**config.mk**
```make
export PLATFORM = asap7
export DESIGN_NAME = mem_port_arb
export DESIGN_NICKNAME = d
export VERILOG_FILES = /design/src/rtl/mem_port_arb_pkg.sv /design/src/rtl/mem_port_arb_pf_fifo.sv /design/src/rtl/mem_port_arb.sv
export SDC_FILE = /design/constraint.sdc
export NUM_CORES = 1
export LEC_CHECK = 0
export BUFFER_PORTS_ARGS = -buffer_cell BUFx2_ASAP7_75t_R
export CAP_MARGIN = 20
export CELL_PAD_IN_SITES_DETAIL_PLACEMENT = 0
export CELL_PAD_IN_SITES_GLOBAL_PLACEMENT = 1
export CORE_MARGIN = 1
export CORE_UTILIZATION = 48
export CORNER = BC
export CTS_CLUSTER_SIZE = 28
export DETAILED_ROUTE_END_ITERATION = 10
export GPL_TIMING_DRIVEN = 0
export HOLD_SLACK_MARGIN = 10.0
export PLACE_DENSITY = 0.81
export SYNTH_ARGS = -nofsm -noshare
export SYNTH_HDL_FRONTEND = slang
export SYNTH_HIERARCHICAL = 1
export SYNTH_MINIMUM_KEEP_SIZE = 0
export SYNTH_SLANG_ARGS = --single-unit
```
**constraint.sdc**
```tcl
# times in ps, capacitances in fF
create_clock -name clk -period 290 [get_ports clk]
set_clock_uncertainty 15 [all_clocks]
set_input_delay 58 -clock clk [delete_from_list [all_inputs] [get_ports clk]]
set_output_delay 58 -clock clk [all_outputs]
set_load 2 [all_outputs]
```
**src/rtl/mem_port_arb_pkg.sv**
```systemverilog
// Shared definitions for the memory read-port arbiter: default widths, issue-source
// encoding and the saturating drop-counter helper.
package mem_port_arb_pkg;

  localparam int ADDR_W_DEF = 16;
  localparam int DROP_CNT_W = 16;

  typedef enum logic [1:0] {
    SEL_NONE = 2'd0,
    SEL_DM   = 2'd1,
    SEL_PF   = 2'd2
  } sel_e;

  function automatic logic [DROP_CNT_W-1:0] sat_inc(input logic [DROP_CNT_W-1:0] v);
    return (v == {DROP_CNT_W{1'b1}}) ? v : v + 1'b1;
  endfunction

endpackage

```
**src/rtl/mem_port_arb_pf_fifo.sv**
```systemverilog
// Prefetch request FIFO: synchronous, power-of-two depth, full/empty from an extra
// pointer bit. Storage is not reset; only the pointers are.
module mem_port_arb_pf_fifo #(
  parameter int DEPTH = 4,
  parameter int W     = 16
) (
  input  logic         clk,
  input  logic         rst,
  input  logic         push_i,
  input  logic         pop_i,
  input  logic [W-1:0] din_i,
  output logic         full_o,
  output logic         empty_o,
  output logic [W-1:0] head_o
);

  localparam int PW = $clog2(DEPTH);

  logic [PW:0]  wptr_q, wptr_d;
  logic [PW:0]  rptr_q, rptr_d;
  logic [W-1:0] mem_q [DEPTH];
  logic         do_push;
  logic         do_pop;

  assign empty_o = (wptr_q == rptr_q);
  assign full_o  = (wptr_q[PW] != rptr_q[PW]) && (wptr_q[PW-1:0] == rptr_q[PW-1:0]);
  assign do_push = push_i && !full_o;
  assign do_pop  = pop_i && !empty_o;
  assign head_o  = mem_q[rptr_q[PW-1:0]];

  always_comb begin
    wptr_d = wptr_q + {{PW{1'b0}}, do_push};
    rptr_d = rptr_q + {{PW{1'b0}}, do_pop};
  end

  always_ff @(posedge clk or posedge rst) begin
    if (rst) begin
      wptr_q <= '0;
      rptr_q <= '0;
    end else begin
      wptr_q <= wptr_d;
      rptr_q <= rptr_d;
    end
  end

  always_ff @(posedge clk) begin
    if (do_push) mem_q[wptr_q[PW-1:0]] <= din_i;
  end

endmodule

```
**src/rtl/mem_port_arb.sv**
```systemverilog
// Owner of the shared memory read port: demand misses first, buffered prefetches second,
// in-flight tracker bounds outstanding reads. Define MEM_ARB_DEDUP_EN to suppress duplicates.
module mem_port_arb
  import mem_port_arb_pkg::*;
#(
  parameter int PF_DEPTH = 4,
  parameter int MAX_OUT  = 4,
  parameter int ADDR_W   = ADDR_W_DEF
) (
  input  logic                  clk,
  input  logic                  rst,
  input  logic                  dm_valid,
  input  logic [ADDR_W-1:0]     dm_addr,
  output logic                  dm_ready,
  input  logic                  pf_valid,
  input  logic [ADDR_W-1:0]     pf_addr,
  output logic                  pf_full,
  output logic                  mem_re,
  output logic [ADDR_W-1:0]     mem_raddr,
  input  logic                  mem_ready,
  input  logic [ADDR_W-1:0]     mem_addr_out,
  output logic                  busy,
  output logic [DROP_CNT_W-1:0] pf_drop_cnt
);

  localparam int IW = (MAX_OUT > 1) ? $clog2(MAX_OUT) : 1;

  logic [MAX_OUT-1:0]    trk_vld_q, trk_vld_d;
  logic [ADDR_W-1:0]     trk_addr_q [MAX_OUT];
  logic                  mem_re_q, mem_re_d;
  logic [ADDR_W-1:0]     mem_raddr_q, mem_raddr_d;
  logic [DROP_CNT_W-1:0] drop_cnt_q, drop_cnt_d;

  logic                  fifo_full, fifo_empty;
  logic [ADDR_W-1:0]     fifo_head;
  logic                  fifo_push, fifo_pop;

  logic                  dm_hit, hd_hit, pf_hit, rsp_hit;
  logic [IW-1:0]         rsp_idx, alloc_idx;
  logic                  has_free;
  logic                  dm_ready_c;
  logic                  pf_dup;
  logic                  drop_inc;
  sel_e                  sel;
  logic [ADDR_W-1:0]     issue_addr;

  mem_port_arb_pf_fifo #(
    .DEPTH (PF_DEPTH),
    .W     (ADDR_W)
  ) u_pf_fifo (
    .clk     (clk),
    .rst     (rst),
    .push_i  (fifo_push),
    .pop_i   (fifo_pop),
    .din_i   (pf_addr),
    .full_o  (fifo_full),
    .empty_o (fifo_empty),
    .head_o  (fifo_head)
  );

  assign has_free = ~&trk_vld_q;

  // Descending scan so the lowest matching / lowest free index wins.
  always_comb begin
    dm_hit    = 1'b0;
    hd_hit    = 1'b0;
    pf_hit    = 1'b0;
    rsp_hit   = 1'b0;
    rsp_idx   = '0;
    alloc_idx = '0;
    for (int i = MAX_OUT - 1; i >= 0; i--) begin
      if (!trk_vld_q[i]) alloc_idx = IW'(i);
      if (trk_vld_q[i] && (trk_addr_q[i] == mem_addr_out)) begin
        rsp_hit = 1'b1;
        rsp_idx = IW'(i);
      end
`ifdef MEM_ARB_DEDUP_EN
      if (trk_vld_q[i] && (trk_addr_q[i] == dm_addr))   dm_hit = 1'b1;
      if (trk_vld_q[i] && (trk_addr_q[i] == fifo_head)) hd_hit = 1'b1;
      if (trk_vld_q[i] && (trk_addr_q[i] == pf_addr))   pf_hit = 1'b1;
`endif
    end
  end

  always_comb begin
    sel        = SEL_NONE;
    issue_addr = dm_addr;
    dm_ready_c = 1'b0;
    fifo_pop   = 1'b0;
    fifo_push  = 1'b0;
    drop_inc   = 1'b0;
    pf_dup     = 1'b0;

    if (dm_valid) begin
      if (dm_hit) begin
        dm_ready_c = 1'b1;
      end else if (has_free) begin
        dm_ready_c = 1'b1;
        sel        = SEL_DM;
      end
    end else if (!fifo_empty) begin
      if (hd_hit) begin
        fifo_pop = 1'b1;
      end else if (has_free) begin
        fifo_pop   = 1'b1;
        sel        = SEL_PF;
        issue_addr = fifo_head;
      end
    end

`ifdef MEM_ARB_DEDUP_EN
    pf_dup = pf_hit || (dm_ready_c && (pf_addr == dm_addr));
`endif
    // A full FIFO drops the incoming prefetch even if the head pops this cycle.
    if (pf_valid && !pf_dup) begin
      if (fifo_full) drop_inc  = 1'b1;
      else           fifo_push = 1'b1;
    end
  end

  // Free uses the response match, alloc uses a slot that was free before the edge.
  always_comb begin
    trk_vld_d = trk_vld_q;
    if (mem_ready && rsp_hit) trk_vld_d[rsp_idx] = 1'b0;
    if (sel != SEL_NONE) trk_vld_d[alloc_idx] = 1'b1;
    mem_re_d    = (sel != SEL_NONE);
    mem_raddr_d = (sel != SEL_NONE) ? issue_addr : mem_raddr_q;
    drop_cnt_d  = drop_inc ? sat_inc(drop_cnt_q) : drop_cnt_q;
  end

  always_ff @(posedge clk or posedge rst) begin
    if (rst) begin
      trk_vld_q   <= '0;
      mem_re_q    <= 1'b0;
      mem_raddr_q <= '0;
      drop_cnt_q  <= '0;
    end else begin
      trk_vld_q   <= trk_vld_d;
      mem_re_q    <= mem_re_d;
      mem_raddr_q <= mem_raddr_d;
      drop_cnt_q  <= drop_cnt_d;
    end
  end

  always_ff @(posedge clk) begin
    if (sel != SEL_NONE) trk_addr_q[alloc_idx] <= issue_addr;
  end

  assign dm_ready    = dm_ready_c && !rst;
  assign pf_full     = fifo_full;
  assign mem_re      = mem_re_q;
  assign mem_raddr   = mem_raddr_q;
  assign busy        = (|trk_vld_q) || !fifo_empty;
  assign pf_drop_cnt = drop_cnt_q;

endmodule

```
==> results of run 1 <==
Yosys cell counts (2+ instances only):
| master | count | area share |
|---|---|---|
| BUFx3 | 9 | 0.0064 |
| NAND2x2 | 2 | 0.0024 |
| NAND2x1 | 136 | 0.097 |
| BUFx4f | 4 | 0.0038 |
| OR3x1 | 7 | 0.0050 |
| AO221x1 | 2 | 0.0024 |
| TIEHIx1 | 2 | 0.00071 |
| DFFASRHQNx1 | 43 | 0.13 |
| XOR2x1 | 2 | 0.0029 |
| INVx1 | 86 | 0.031 |
| XNOR2x1 | 2 | 0.0029 |
| BUFx2 | 29 | 0.017 |
| DFFHQNx1 | 128 | 0.30 |
| OAI22x1 | 2 | 0.0024 |
| XNOR2x2 | 40 | 0.052 |
| OA211x2 | 19 | 0.018 |
| AOI21x1 | 4 | 0.0038 |
| AND2x2 | 22 | 0.016 |
| AO21x1 | 59 | 0.042 |
| OR4x1 | 9 | 0.0075 |
| BUFx6f | 9 | 0.011 |
| OR5x1 | 7 | 0.0067 |
| OA21x2 | 114 | 0.095 |
| OAI21x1 | 7 | 0.0067 |
| AND5x1 | 4 | 0.0038 |
| AND3x1 | 39 | 0.028 |
| AO21x2 | 28 | 0.023 |
| NOR2x1 | 26 | 0.019 |
| AND4x1 | 5 | 0.0042 |
| OR2x2 | 5 | 0.0036 |
| XOR2x2 | 26 | 0.034 |
flip-flops by register name, indices dropped and copies added, names as in the netlist:
name / cells
u_pf_fifo/wptr_q: 3
mem_re: 1
pf_drop_cnt: 16
u_pf_fifo/rptr_q: 3
mem_raddr: 16
trk_vld_q: 4
trk_addr_q: 64
u_pf_fifo/mem_q: 64
per-layer routing:
layer / vias to the layer above / GRT usage / share of wire
M1: 3263 / - / -
M2: 4604 / 0.231 / 0.42
M3: 350 / 0.200 / 0.49
M4: 74 / 0.0190 / 0.057
M5: 0 / 0.0279 / 0.031
M6: 0 / 0 / 0
M7: - / 0 / 0
repair_timing:
item / 4_1_cts / 5_1_grt
endpoints found under the hold margin: 71 / 0
gates cloned: 0 / 0
pin swaps: 2 / 3
setup buffers: 5 / 5
hold buffers: 36 / 0
setup endpoints to repair: 18 / 3
gates resized for setup: 5 / 2
worst max path at each step:
| stage | start | to | slack (ps) | cells after the start |
|---|---|---|---|---|
| floorplan | u_pf_fifo/wptr_q[0] | trk_addr_q[3][4] | 21 | 10 |
| global placement | rst | dm_ready | -18 | 4 |
| detailed placement | u_pf_fifo/wptr_q[0] | trk_addr_q[0][6] | -5 | 9 |
| CTS | u_pf_fifo/wptr_q[1] | busy | -18 | 7 |
| global route | u_pf_fifo/rptr_q[1] | busy | -19 | 6 |
| finish | u_pf_fifo/rptr_q[1] | busy | -12 | 6 |
area by class of cell:
cell class | count | share of cell area
flip-flops and latches | 171 | 0.370
clock buffers | 19 | 0.0293
repair buffers | 131 | 0.0684
well taps | 116 | 0.0234
tie cells | 43 | 0.0130
multi-input cells | 579 | 0.419
clock inverters | 13 | 0.0190
plain buffers | 49 | 0.0305
inverters | 88 | 0.0272
cell families (layout without fill, tap and decap cells):
kind of cell | Yosys count | count (layout) | synth area share
AND/OR/NAND/NOR | 267 | 267 | 0.197
AO/OA/AOI/OAI | 242 | 242 | 0.203
flip-flops | 171 | 171 | 0.437
buffers and inverters | 139 | 300 | 0.0698
XOR/XNOR | 70 | 70 | 0.0919
other | 2 | 43 | 0.000713
power by group through the flow:
stage          clock network, mW  registers, mW  logic (mW)
3_5_place_dp                   0           1.03       0.511
5_1_grt                    0.911           1.01       0.566
3_3_place_gp                   0           1.03       0.508
6_report                   0.879           1.00       0.541
4_1_cts                    0.883           1.00       0.536
2_1_floorplan                  0           1.02       0.408
worst register-to-register path: stages (launching register included):
cell	delay, ps
DFFASRHQNx1	52
XOR2x2	30
OR3x2	17
INVx3	9
OR3x4	40
INVx3	15
BUFx4f	20
AND2x2	18
AO21x1	26
OA21x2	24
==> results.txt, run 1 <==
----------------------------------------------------
[Drt]
  Total vias in the final route ... slightly above 8000
  Antenna-violating nets left ... 0
  Drt wl/cell ... between 2 and 2.5 um
  Total iterations of the first detailed-routing run ... 4
  Average vias per placed instance ... slightly below 7
  Wire length on M2 ... about 1.1 mm
  Detailed-route DRC error count ... 0
  Routed M4 length ... 146 um
  Aggregate routed wire length ... 2.58 mm
  Initial DRC Count ... about 140
  M3 wirelength from detailed routing ... 1.28 mm

[Critical path]
  Startpoint Class ... register
  Critical Path Sink Type ... output pin
  Cell family contributing the most delay on the critical path ... simple AND/OR/NAND/NOR gates
  Worst path required time ... 217 ps
  Buffer and inverter count on the worst path ... 3
  Maximum fanout encountered on the critical timing path ... 4
  Data arrival time of the critical path ... between 200 and 250 ps
  Reg2reg path depth ... 9
  CP max stage delay ... ~51 ps
  Crit path kind ... reg -> out
  CP max-delay cell ... DFFASRHQNx1
  Reg2Reg Capture Point ... mem_raddr[7]
  Register-to-register setup slack ... 9 ps
  Cells along the critical path ... XOR2x1, OR3x2, INVx3, AND5x2, INVx2, BUFx3
  Startpoint of the worst register-to-register path ... u_pf_fifo/wptr_q[2]

[Run status]
  Result of the run ... finished, violations left
  Violated checks ... negative setup slack

[Global routing]
  Final global-route overflow total ... 0
  Vias in the first global route ... a little under 8000
  GRT Overall Usage ... 0.0980
  Largest net degree at the start of global routing ... 22
  Wire length of the first global-routing pass ... ~4.0 mm

[Clock network]
  Number of clock buffers inserted by TritonCTS ... 17
  Max H-tree Level ... 4
  Maximum number of buffers from clock root to sink ... 2
  Clock latency on the worst-skew pair ... between 60 and 70 ps
  TritonCTS sink count ... about 170
  Clock-pin slew reported for the worst setup and hold paths after clock tree synthesis ... 14 ps
  Clk root buf ... BUFx4
  TritonCTS clock tree ... done

[Power and ir drop]
  Sw frac ... 0.302
  Pint ... ~1.7 mW
  Clk pwr share ... 0.363
  Peak VDD IR ... slightly below 6 mV
  Combinational Power Share ... 0.223
  Switching power of the nets ... approximately 0.73 mW
  Sequential cell fraction of total power ... 0.414
  Lkg Pwr ... 95.9 nW
  Power consumption ... roughly 2.4 mW
  Power per cell area ... around 17000 nW/um^2

[Finish]
  Count of inserted antenna diode cells ... 0
  Finished Layout Cells ... between 1000 and 1500
  Utilization after layout ... 0.580
  Commonest non-fill, non-tap cells in the layout ... 148 x BUFx2, 136 x NAND2x1, 128 x DFFHQNx1
  Final non-filler cell area ... roughly 140 sq um
  Share of post-route cells with drive strength above 1 ... 0.442
  NumNets Final ... ~1100
  Most common cell after layout, fill and taps aside ... BUFx2
  Area grow syn2layout ... 18.0%
  Footprint of the flip-flops and latches ... 53.6 sq um
  Multi-input gate area ... slightly above 60 sq um
  Filler cell count in the final layout ... ~1400

[Min path]
  Hold Startpoint ... pf_valid
  Number of cells on the worst hold path ... 4
  Class of the most critical hold timing path ... in -> reg
  Worst Hold Path EP ... pf_drop_cnt[12]

[Synthesis]
  Netlist Area Pre-Place ... around 120 sq um
  Post-synthesis register bit count ... ~170
  Count of synthesis-stage warnings from yosys ... 33
  Avg Cell Area, Syn ... around 0.14 sq um
  Asr flop ratio synth ... 0.251
  Seq/Total Area, Yosys ... 0.437
  Distinct cells, synth ... 45
  Top flip-flop cell by instance count after synthesis ... DFFHQNx1
  Number of instances in the synthesized netlist ... 891

[STA]
  Unrepaired setup endpoints after global routing ... yes
  Period Utilization, post-route ... 1.04
  Maximum clock frequency ... about 3300 MHz
  Final total negative setup slack ... -11.8 ps
  Period minus WS final ... roughly 300 ps
  Transition time at the pin with the least slew margin ... roughly 130 ps
  Minimum setup slack in the final design ... -11.8 ps
  Relative max-transition margin ... 0.594
  Final max-slew violation count ... 0
  Endpoints failing setup ... 1
  Final Hold Violating Endpoints ... 0
  Hold slack final ... ~15 ps

[Floorplan]
  Area enclosed by the die boundary ... ~320 sq um
  Die Y ... roughly 18 um
  Core Footprint ... about 250 sq um
  Horizontal extent of the die ... 18.0 um
  Boundary Pins ... just under 90
  Number of placement rows ... a little under 60
  Initial Util ... 0.492

[Placed design]
  Setup slack after placement ... -5.15 ps
  Placed Cells incl. Taps ... about 1100
  Post-DP Area ... roughly 130 sq um
  Placed wire-length estimate ... 1.91 mm
  Gpl congestion ... 0.564
  Port-buffer cells ... 84

[Run]
  Max_cap viols ... 0

----------------------------------------------------
No activity file was read; power rests on OpenSTA's default activity.
==> inputs of run 2 (changes only) <==
--- a/config.mk
+++ b/config.mk
@@ -7,10 +7,9 @@
 export LEC_CHECK = 0
 export BUFFER_PORTS_ARGS = -buffer_cell BUFx2_ASAP7_75t_R
 export CAP_MARGIN = 20
-export CELL_PAD_IN_SITES_DETAIL_PLACEMENT = 0
-export CELL_PAD_IN_SITES_GLOBAL_PLACEMENT = 1
+export CORE_ASPECT_RATIO = 2
 export CORE_MARGIN = 1
-export CORE_UTILIZATION = 48
+export CORE_UTILIZATION = 60
 export CORNER = BC
 export CTS_CLUSTER_SIZE = 28
 export DETAILED_ROUTE_END_ITERATION = 10
@@ -19,6 +18,4 @@
 export PLACE_DENSITY = 0.81
 export SYNTH_ARGS = -nofsm -noshare
 export SYNTH_HDL_FRONTEND = slang
-export SYNTH_HIERARCHICAL = 1
-export SYNTH_MINIMUM_KEEP_SIZE = 0
 export SYNTH_SLANG_ARGS = --single-unit
==> run 2 against run 1 <==
  * The flow now finishes without violations
  * Clock-buffer cell count increased by 9
  * Critical endpoint unchanged
  * Critical path type unchanged
  * Sequential power rose by 48%
  * Clock power decreased by 18%
==> results.txt, run 2 <==
----------------------------------------------------
[Floorplan]
  Boundary Pins ... 89 (unchanged)
  Number of placement rows ... 74 (+28%)
  Die Y ... 22.3 um (+24%)
  Area enclosed by the die boundary ... 271 sq um (-16%)
  Horizontal extent of the die ... 12.1 um (-33%)
  Core Footprint ... 202 sq um (-19%)
  Initial Util ... 0.612 (+0.120)

[Finish]
  Commonest non-fill, non-tap cells in the layout ... 163 x BUFx2, 128 x DFFHQNx1, 82 x INVx1
  Area grow syn2layout ... 16.9%
  Utilization after layout ... 0.716 (+0.135)
  Final non-filler cell area ... 144 sq um (-0.29%)
  NumNets Final ... 1143 (+0.88%)
  Filler cell count in the final layout ... 1084 (-21%)
  Count of inserted antenna diode cells ... 0 (unchanged)
  Share of post-route cells with drive strength above 1 ... 0.414 (-0.0281)
  Most common cell after layout, fill and taps aside ... BUFx2
  Finished Layout Cells ... 1250 (+3.4%)

[Power and ir drop]
  Combinational Power Share ... 0.408 (+0.185)
  Clk pwr share ... 0.195 (-0.168)
  Power per cell area ... 25700 nW/um^2 (+54%)
  Lkg Pwr ... 89.9 nW (-6.3%)
  Peak VDD IR ... 8.02 mV (+38%)
  Sw frac ... 0.317 (+0.0147)
  Switching power of the nets ... 1.18 mW (+61%)
  Sequential cell fraction of total power ... 0.397 (-0.017)
  Pint ... 2.54 mW (+50%)

[STA]
  Period minus WS final ... 285 ps (-16.4 ps)
  Endpoints failing setup ... 0 (-1)
  Final Hold Violating Endpoints ... 0 (unchanged)
  Relative max-transition margin ... 0.839 (+0.245)
  Maximum clock frequency ... 3500 MHz (+5.7%)
  Period Utilization, post-route ... 0.984 (-0.0565)
  Transition time at the pin with the least slew margin ... 51.6 ps (-78.2 ps)
  Unrepaired setup endpoints after global routing ... yes
  Final max-slew violation count ... 0 (unchanged)

[Synthesis]
  Asr flop ratio synth ... 0.251 (unchanged)
  Seq/Total Area, Yosys ... 0.434 (-0.00258)
  Top-area cell type share of the netlist area ... 0.302 (-0.00180)
  Avg Cell Area, Syn ... 0.138 sq um (-0.19%)
  Top flip-flop cell by instance count after synthesis ... DFFHQNx1
  Post-synthesis register bit count ... 171 (unchanged)
  Most frequent cell after synthesis ... DFFHQNx1
  Library cell occupying the most area in the post-synthesis netlist ... DFFHQNx1
  Count of synthesis-stage warnings from yosys ... 1 (-97%)
  Leading post-synthesis cells by cell area ... DFFHQNx1 30%, DFFASRHQNx1 13%, OAI21x1 5.1%
  Commonest cells post-synth ... 128 x DFFHQNx1, 81 x INVx1, 70 x AO21x1, 69 x NOR2x1, 60 x NAND2x1
  Netlist Area Pre-Place ... 123 sq um (+0.59%)
  Distinct cells, synth ... 38 (-16%)
  Number of instances in the synthesized netlist ... 898 (+0.79%)

[Placed design]
  Placed wire-length estimate ... 2.05 mm (+7.2%)
  Port-buffer cells ... 83 (-1.2%)
  Placed Cells incl. Taps ... 1173 (+3.5%)
  Post-DP Area ... 136 sq um (+1.4%)
  Gpl congestion ... 0.552 (-2.1%)

[Clock network]
  TritonCTS sink count ... 171 (unchanged)
  Clock latency on the worst-skew pair ... 64 ps (about the same)
  TritonCTS clock tree ... done
  Clk root buf ... BUFx4
  Maximum number of buffers from clock root to sink ... 2 (unchanged)
  Number of clock buffers inserted by TritonCTS ... 17 (unchanged)
  Max H-tree Level ... 4 (unchanged)
  Clock-pin slew reported for the worst setup and hold paths after clock tree synthesis ... 12 ps (-2 ps)

[Global routing]
  Vias in the first global route ... 7826 (+1.6%)
  Final global-route overflow total ... 0 (unchanged)
  GRT Overall Usage ... 0.118 (+0.0197)
  Largest net degree at the start of global routing ... 21 (-4.5%)
  Wire length of the first global-routing pass ... 3.95 mm (-1.1%)

[Critical path]
  Data arrival time of the critical path ... 212 ps (-16 ps)
  CP max stage delay ... 42 ps (-8 ps)
  Cells along the critical path ... BUFx6f, XNOR2x1, AND3x1, AND5x1, INVx1, BUFx3
  Crit path kind ... reg -> out
  Startpoint Class ... register
  Cell family contributing the most delay on the critical path ... simple AND/OR/NAND/NOR gates
  Buffer and inverter count on the worst path ... 3 (unchanged)
  CP max-delay cell ... DFFASRHQNx1
  Critical Path Sink Type ... output pin
  Maximum fanout encountered on the critical timing path ... 2 (-2)
  Worst path required time ... 217 ps (about the same)

[Drt]
  Total vias in the final route ... 8030 (-3.1%)
  Total iterations of the first detailed-routing run ... 4 (unchanged)
  Drt wl/cell ... 2.06 um (-3.6%)
  Initial DRC Count ... 145 (+0.69%)
  M3 wirelength from detailed routing ... 1.56 mm (+22%)
  Wire length on M2 ... 746 um (-31%)
  Routed M4 length ... 155 um (+6.2%)
  Antenna-violating nets left ... 0 (unchanged)
  Aggregate routed wire length ... 2.57 mm (-0.35%)
  Detailed-route DRC error count ... 0 (unchanged)
  Average vias per placed instance ... 6.42 (-6.3%)

[Run]
  Max_cap viols ... 0 (unchanged)

[Min path]
  Class of the most critical hold timing path ... in -> reg

[Run status]
  Result of the run ... completed

----------------------------------------------------
==> run 2: cell families after synthesis <==
group	after synthesis	synth area share
XOR/XNOR	65	0.0847
flip-flops	171	0.434
AND/OR/NAND/NOR	274	0.201
other	1	0.000354
buffers and inverters	146	0.0723
AO/OA/AOI/OAI	241	0.207
==> run 2: stage by stage <==
step	hold slack (ps)	total power, mW	setup TNS [ps]	setup slack, ps
after floorplan	23.0	2.74	0	26.1
after global placement	25.1	2.94	-28.0	-28.0
after detailed placement	25.5	2.95	0	17.9
after CTS	11.8	3.71	0	0.807
after global routing	11.8	3.82	-2.50	-2.50
final	15.2	3.71	0	4.64
==> run 2: worst reg2reg max path, delay by kind of cell, from the launching register on <==
kind / cells / stage delay, ps
buffers and inverters: 4 / 69
xor gates and xnor gates: 1 / 18
DFF: 1 / 42
and+or+nand+nor: 5 / 99
AOI/OAI and AO/OA: 1 / 6
==> run 2: final timing paths <==
path	from	endpoint	slack, ps	cells after the start
max in group asynchronous	rst	mem_raddr[6]	196	6
setup reg to reg	u_pf_fifo.rptr_q[1]	trk_addr_q[2][14]	31	11
min in group asynchronous	rst	pf_drop_cnt[9]	21	5
hold / removal	mem_ready	trk_vld_q[0]	15	4
hold reg to reg	pf_drop_cnt[14]	pf_drop_cnt[15]	25	1
setup / recovery	u_pf_fifo.rptr_q[1]	busy	5	6
==> run 2: cell type report <==
class / instances / area [sq um] / share of cell area
buffer: 64 / 5.38 / 0.0373
sequential: 171 / 53.6 / 0.371
clock buffer: 28 / 4.45 / 0.0308
clock inverter: 3 / 0.190 / 0.00131
timing repair buffer: 131 / 10.0 / 0.0694
inverter: 82 / 3.63 / 0.0251
tie: 43 / 1.88 / 0.0130
multi-input combinational: 580 / 60.9 / 0.422
tap: 148 / 4.32 / 0.0299
==> run 2: repair_timing <==
item / in CTS / in global routing
pin swaps: 0 / 1
setup endpoints to repair: 1 / 1
hold buffers: 37 / 0
endpoints found under the hold margin: 76 / 0
gates resized for setup: 2 / 1
setup buffers: 6 / 3
==> run 2: power groups by stage <==
stage / sequential [mW] / clock [mW] / combinational, mW
CTS: 1.48 / 0.727 / 1.50
floorplan: 1.49 / 0 / 1.25
global route: 1.49 / 0.752 / 1.58
finish: 1.48 / 0.723 / 1.52
detailed placement: 1.51 / 0 / 1.44
global placement: 1.51 / 0 / 1.43
==> run 2: per-layer routing <==
metal  vias to the layer above  track usage  part of all wire
M2                        4340        0.200              0.29
M5                           0       0.0450             0.044
M3                         351        0.292              0.61
M4                          82       0.0235             0.060
M7                           -            0                 0
M1                        3257            -                 -
M6                           0            0                 0
==> inputs of run 3 (changes only) <==
--- a/config.mk
+++ b/config.mk
@@ -9,13 +9,13 @@
 export CAP_MARGIN = 20
 export CORE_ASPECT_RATIO = 2
 export CORE_MARGIN = 1
-export CORE_UTILIZATION = 60
+export CORE_UTILIZATION = 39
 export CORNER = BC
 export CTS_CLUSTER_SIZE = 28
 export DETAILED_ROUTE_END_ITERATION = 10
 export GPL_TIMING_DRIVEN = 0
 export HOLD_SLACK_MARGIN = 10.0
-export PLACE_DENSITY = 0.81
+export PLACE_DENSITY = 0.57
 export SYNTH_ARGS = -nofsm -noshare
 export SYNTH_HDL_FRONTEND = slang
 export SYNTH_SLANG_ARGS = --single-unit
==> run 3 against run 2 <==
  * Register-to-register slack lost 4 ps
  * Sequential power is essentially flat
  * Clock power grew 56%
  * Combinational power is essentially flat
  * Non-clock buffer count grew 7
  * Flip-flop and latch count is the same
  * Core utilization shrank 24 points
  * Total power grew 11%
  * Via count grew 1.6%
  * Global-route usage shrank 2.7 points
  * Wire length grew 12%
  * Critical path depth is the same
==> results.txt, run 3 (same netlist as run 2, synthesis figures left out) <==
----------------------------------------------------
[Drt]
  Drt wl/cell ... 2.22 um (+8.0%)
  Average vias per placed instance ... 6.32 (-1.7%)
  Total vias in the final route ... 8159 (+1.6%)
  Detailed-route DRC error count ... 0 (unchanged)
  Aggregate routed wire length ... 2.87 mm (+12%)
  Total iterations of the first detailed-routing run ... 4 (unchanged)
  Initial DRC Count ... 173 (+19%)
  Antenna-violating nets left ... 0 (unchanged)

[Floorplan]
  Core Footprint ... 311 sq um (+54%)
  Number of placement rows ... 92 (+24%)
  Boundary Pins ... 89 (unchanged)
  Die Y ... 27.2 um (+22%)
  Area enclosed by the die boundary ... 396 sq um (+46%)
  Horizontal extent of the die ... 14.6 um (+20%)
  Initial Util ... 0.397 (-0.215)

[Clock network]
  TritonCTS sink count ... 171 (unchanged)
  Clock-pin slew reported for the worst setup and hold paths after clock tree synthesis ... 10 ps (-2 ps)
  Clock latency on the worst-skew pair ... 61 ps (-2 ps)
  Maximum number of buffers from clock root to sink ... 2 (unchanged)
  TritonCTS clock tree ... done
  Clk root buf ... BUFx8
  Number of clock buffers inserted by TritonCTS ... 17 (unchanged)
  Max H-tree Level ... 4 (unchanged)

[Placed design]
  Port-buffer cells ... 83 (unchanged)
  Gpl congestion ... 0.562 (+1.7%)
  Post-DP Area ... 137 sq um (+0.77%)
  Setup slack after placement ... 14.7 ps (-3.26 ps)
  Placed wire-length estimate ... 2.28 mm (+11%)
  Placed Cells incl. Taps ... 1209 (+3.1%)

[Finish]
  Count of inserted antenna diode cells ... 0 (unchanged)
  Most common cell after layout, fill and taps aside ... BUFx2
  Share of post-route cells with drive strength above 1 ... 0.418 (+0.00408)
  Final non-filler cell area ... 149 sq um (+3.2%)
  NumNets Final ... 1150 (+0.61%)
  Footprint of the flip-flops and latches ... 53.6 sq um (unchanged)
  Area grow syn2layout ... 20.7%
  Filler cell count in the final layout ... 1649 (+52%)
  Multi-input gate area ... 60.9 sq um (unchanged)
  Utilization after layout ... 0.479 (-0.237)
  Commonest non-fill, non-tap cells in the layout ... 167 x BUFx2, 128 x DFFHQNx1, 81 x INVx1
  Finished Layout Cells ... 1292 (+3.4%)

[STA]
  Endpoints failing setup ... 0 (unchanged)
  Period minus WS final ... 285 ps (-0.482 ps)
  Period Utilization, post-route ... 0.982 (-0.00166)
  Unrepaired setup endpoints after global routing ... yes
  Minimum setup slack in the final design ... 5.12 ps (+0.482 ps)
  Hold slack final ... 13.8 ps (-1.37 ps)
  Final max-slew violation count ... 0 (unchanged)
  Final Hold Violating Endpoints ... 0 (unchanged)
  Final total negative setup slack ... 0 ps (unchanged)
  Transition time at the pin with the least slew margin ... 89.2 ps (+37.7 ps)
  Maximum clock frequency ... 3510 MHz (+0.17%)
  Relative max-transition margin ... 0.721 (-0.118)

[Global routing]
  Vias in the first global route ... 7718 (-1.4%)
  Largest net degree at the start of global routing ... 23 (+9.5%)
  Global routing usage on M4 ... 0.0212 (-0.00232)
  Wire length of the first global-routing pass ... 4.30 mm (+8.9%)
  GRT Overall Usage ... 0.0907 (-0.0269)
  Most crowded layer after global routing ... M3
  Final global-route overflow total ... 0 (unchanged)
  M3 GRT Util ... 0.216 (-0.0761)
  GR M2 Demand/Resource ... 0.166 (-0.0336)

[Critical path]
  CP max-delay cell ... DFFASRHQNx1
  CP max stage delay ... 42 ps (about the same)
  Reg2Reg Capture Point ... mem_raddr[1]
  Reg2reg path depth ... 10 (-1)
  Buffer and inverter count on the worst path ... 3 (unchanged)
  Data arrival time of the critical path ... 212 ps (about the same)
  Cells along the critical path ... BUFx6f, XNOR2x1, AND3x1, AND5x1, INVx1, BUFx3
  Register-to-register setup slack ... 27 ps (-4 ps)
  Crit path kind ... reg -> out
  Maximum fanout encountered on the critical timing path ... 7 (+5)
  Critical Path Sink Type ... output pin
  Startpoint Class ... register
  Cell family contributing the most delay on the critical path ... simple AND/OR/NAND/NOR gates
  Worst path required time ... 217 ps (about the same)
  Startpoint of the worst register-to-register path ... trk_vld_q[1]

[Min path]
  Number of cells on the worst hold path ... 3 (-1)
  Class of the most critical hold timing path ... in -> reg
  Worst Hold Path EP ... u_pf_fifo.mem_q[1][13]
  Hold Startpoint ... pf_addr[13]

[Run status]
  Result of the run ... completed

[Power and ir drop]
  Power consumption ... 4.12 mW (+11%)
  Power per cell area ... 27600 nW/um^2 (+7.4%)
  Lkg Pwr ... 93.8 nW (+4.3%)
  Peak VDD IR ... 6.98 mV (-13%)

[Run]
  Max_cap viols ... 0 (unchanged)

----------------------------------------------------
run 3: changes by cell type in the layout (fill, tap and decap cells not counted), sizes merged:
| cell | before | now |
|---|---|---|
| BUF | 223 | 229 |
run 3: power breakdown:
| group | switching, mW | internal, mW |
|---|---|---|
| combinational | 0.690 | 0.824 |
| sequential | 0.172 | 1.30 |
| clock | 0.379 | 0.747 |
run 3: worst max-delay path by stage:
stage                     slack (ps)           end  cells past startpoint                 from
after floorplan                   26      dm_ready                      2                  rst
after global placement           -38      dm_ready                      4                  rst
after detailed placement          15  trk_vld_q[2]                      7     mem_addr_out[14]
after CTS                          1          busy                      6  u_pf_fifo.rptr_q[1]
after global routing              -2          busy                      6  u_pf_fifo.rptr_q[1]
final                              5          busy                      6  u_pf_fifo.rptr_q[1]
run 3: area by class of cell:
type,count,area share
buffer,64,0.0361
clock buffer,27,0.0509
clock inverter,3,0.00137
inverter,82,0.0244
multi-input combinational,580,0.408
sequential,171,0.360
tap,184,0.0360
tie,43,0.0126
timing repair buffer,138,0.0704
run 3: repair_timing:
action | in CTS | in global routing
pin swaps | 0 | 1
hold buffers | 46 | 0
setup buffers | 4 | 3
gates resized for setup | 1 | 2
endpoints found under the hold margin | 74 | 0
endpoints found under the setup margin | 1 | 1
gates cloned | 0 | 0
run 3: worst register-to-register path, stage by stage, from the launching register on:
cell,delay [ps]
DFFASRHQNx1,38
BUFx2,25
OR4x1,41
INVx1,10
OR3x1,13
BUFx3,19
BUFx4f,28
NAND2x1,11
OA21x2,14
BUFx3,19
AOI21x1,15
run 3: layer usage:
metal	routed length, um	vias to the layer above	share of wire
M7	0	-	0
M6	0	2	0
M5	103	2	0.036
M4	145	79	0.051
M3	1650	286	0.57
M2	970	4519	0.34
M1	-	3271	-
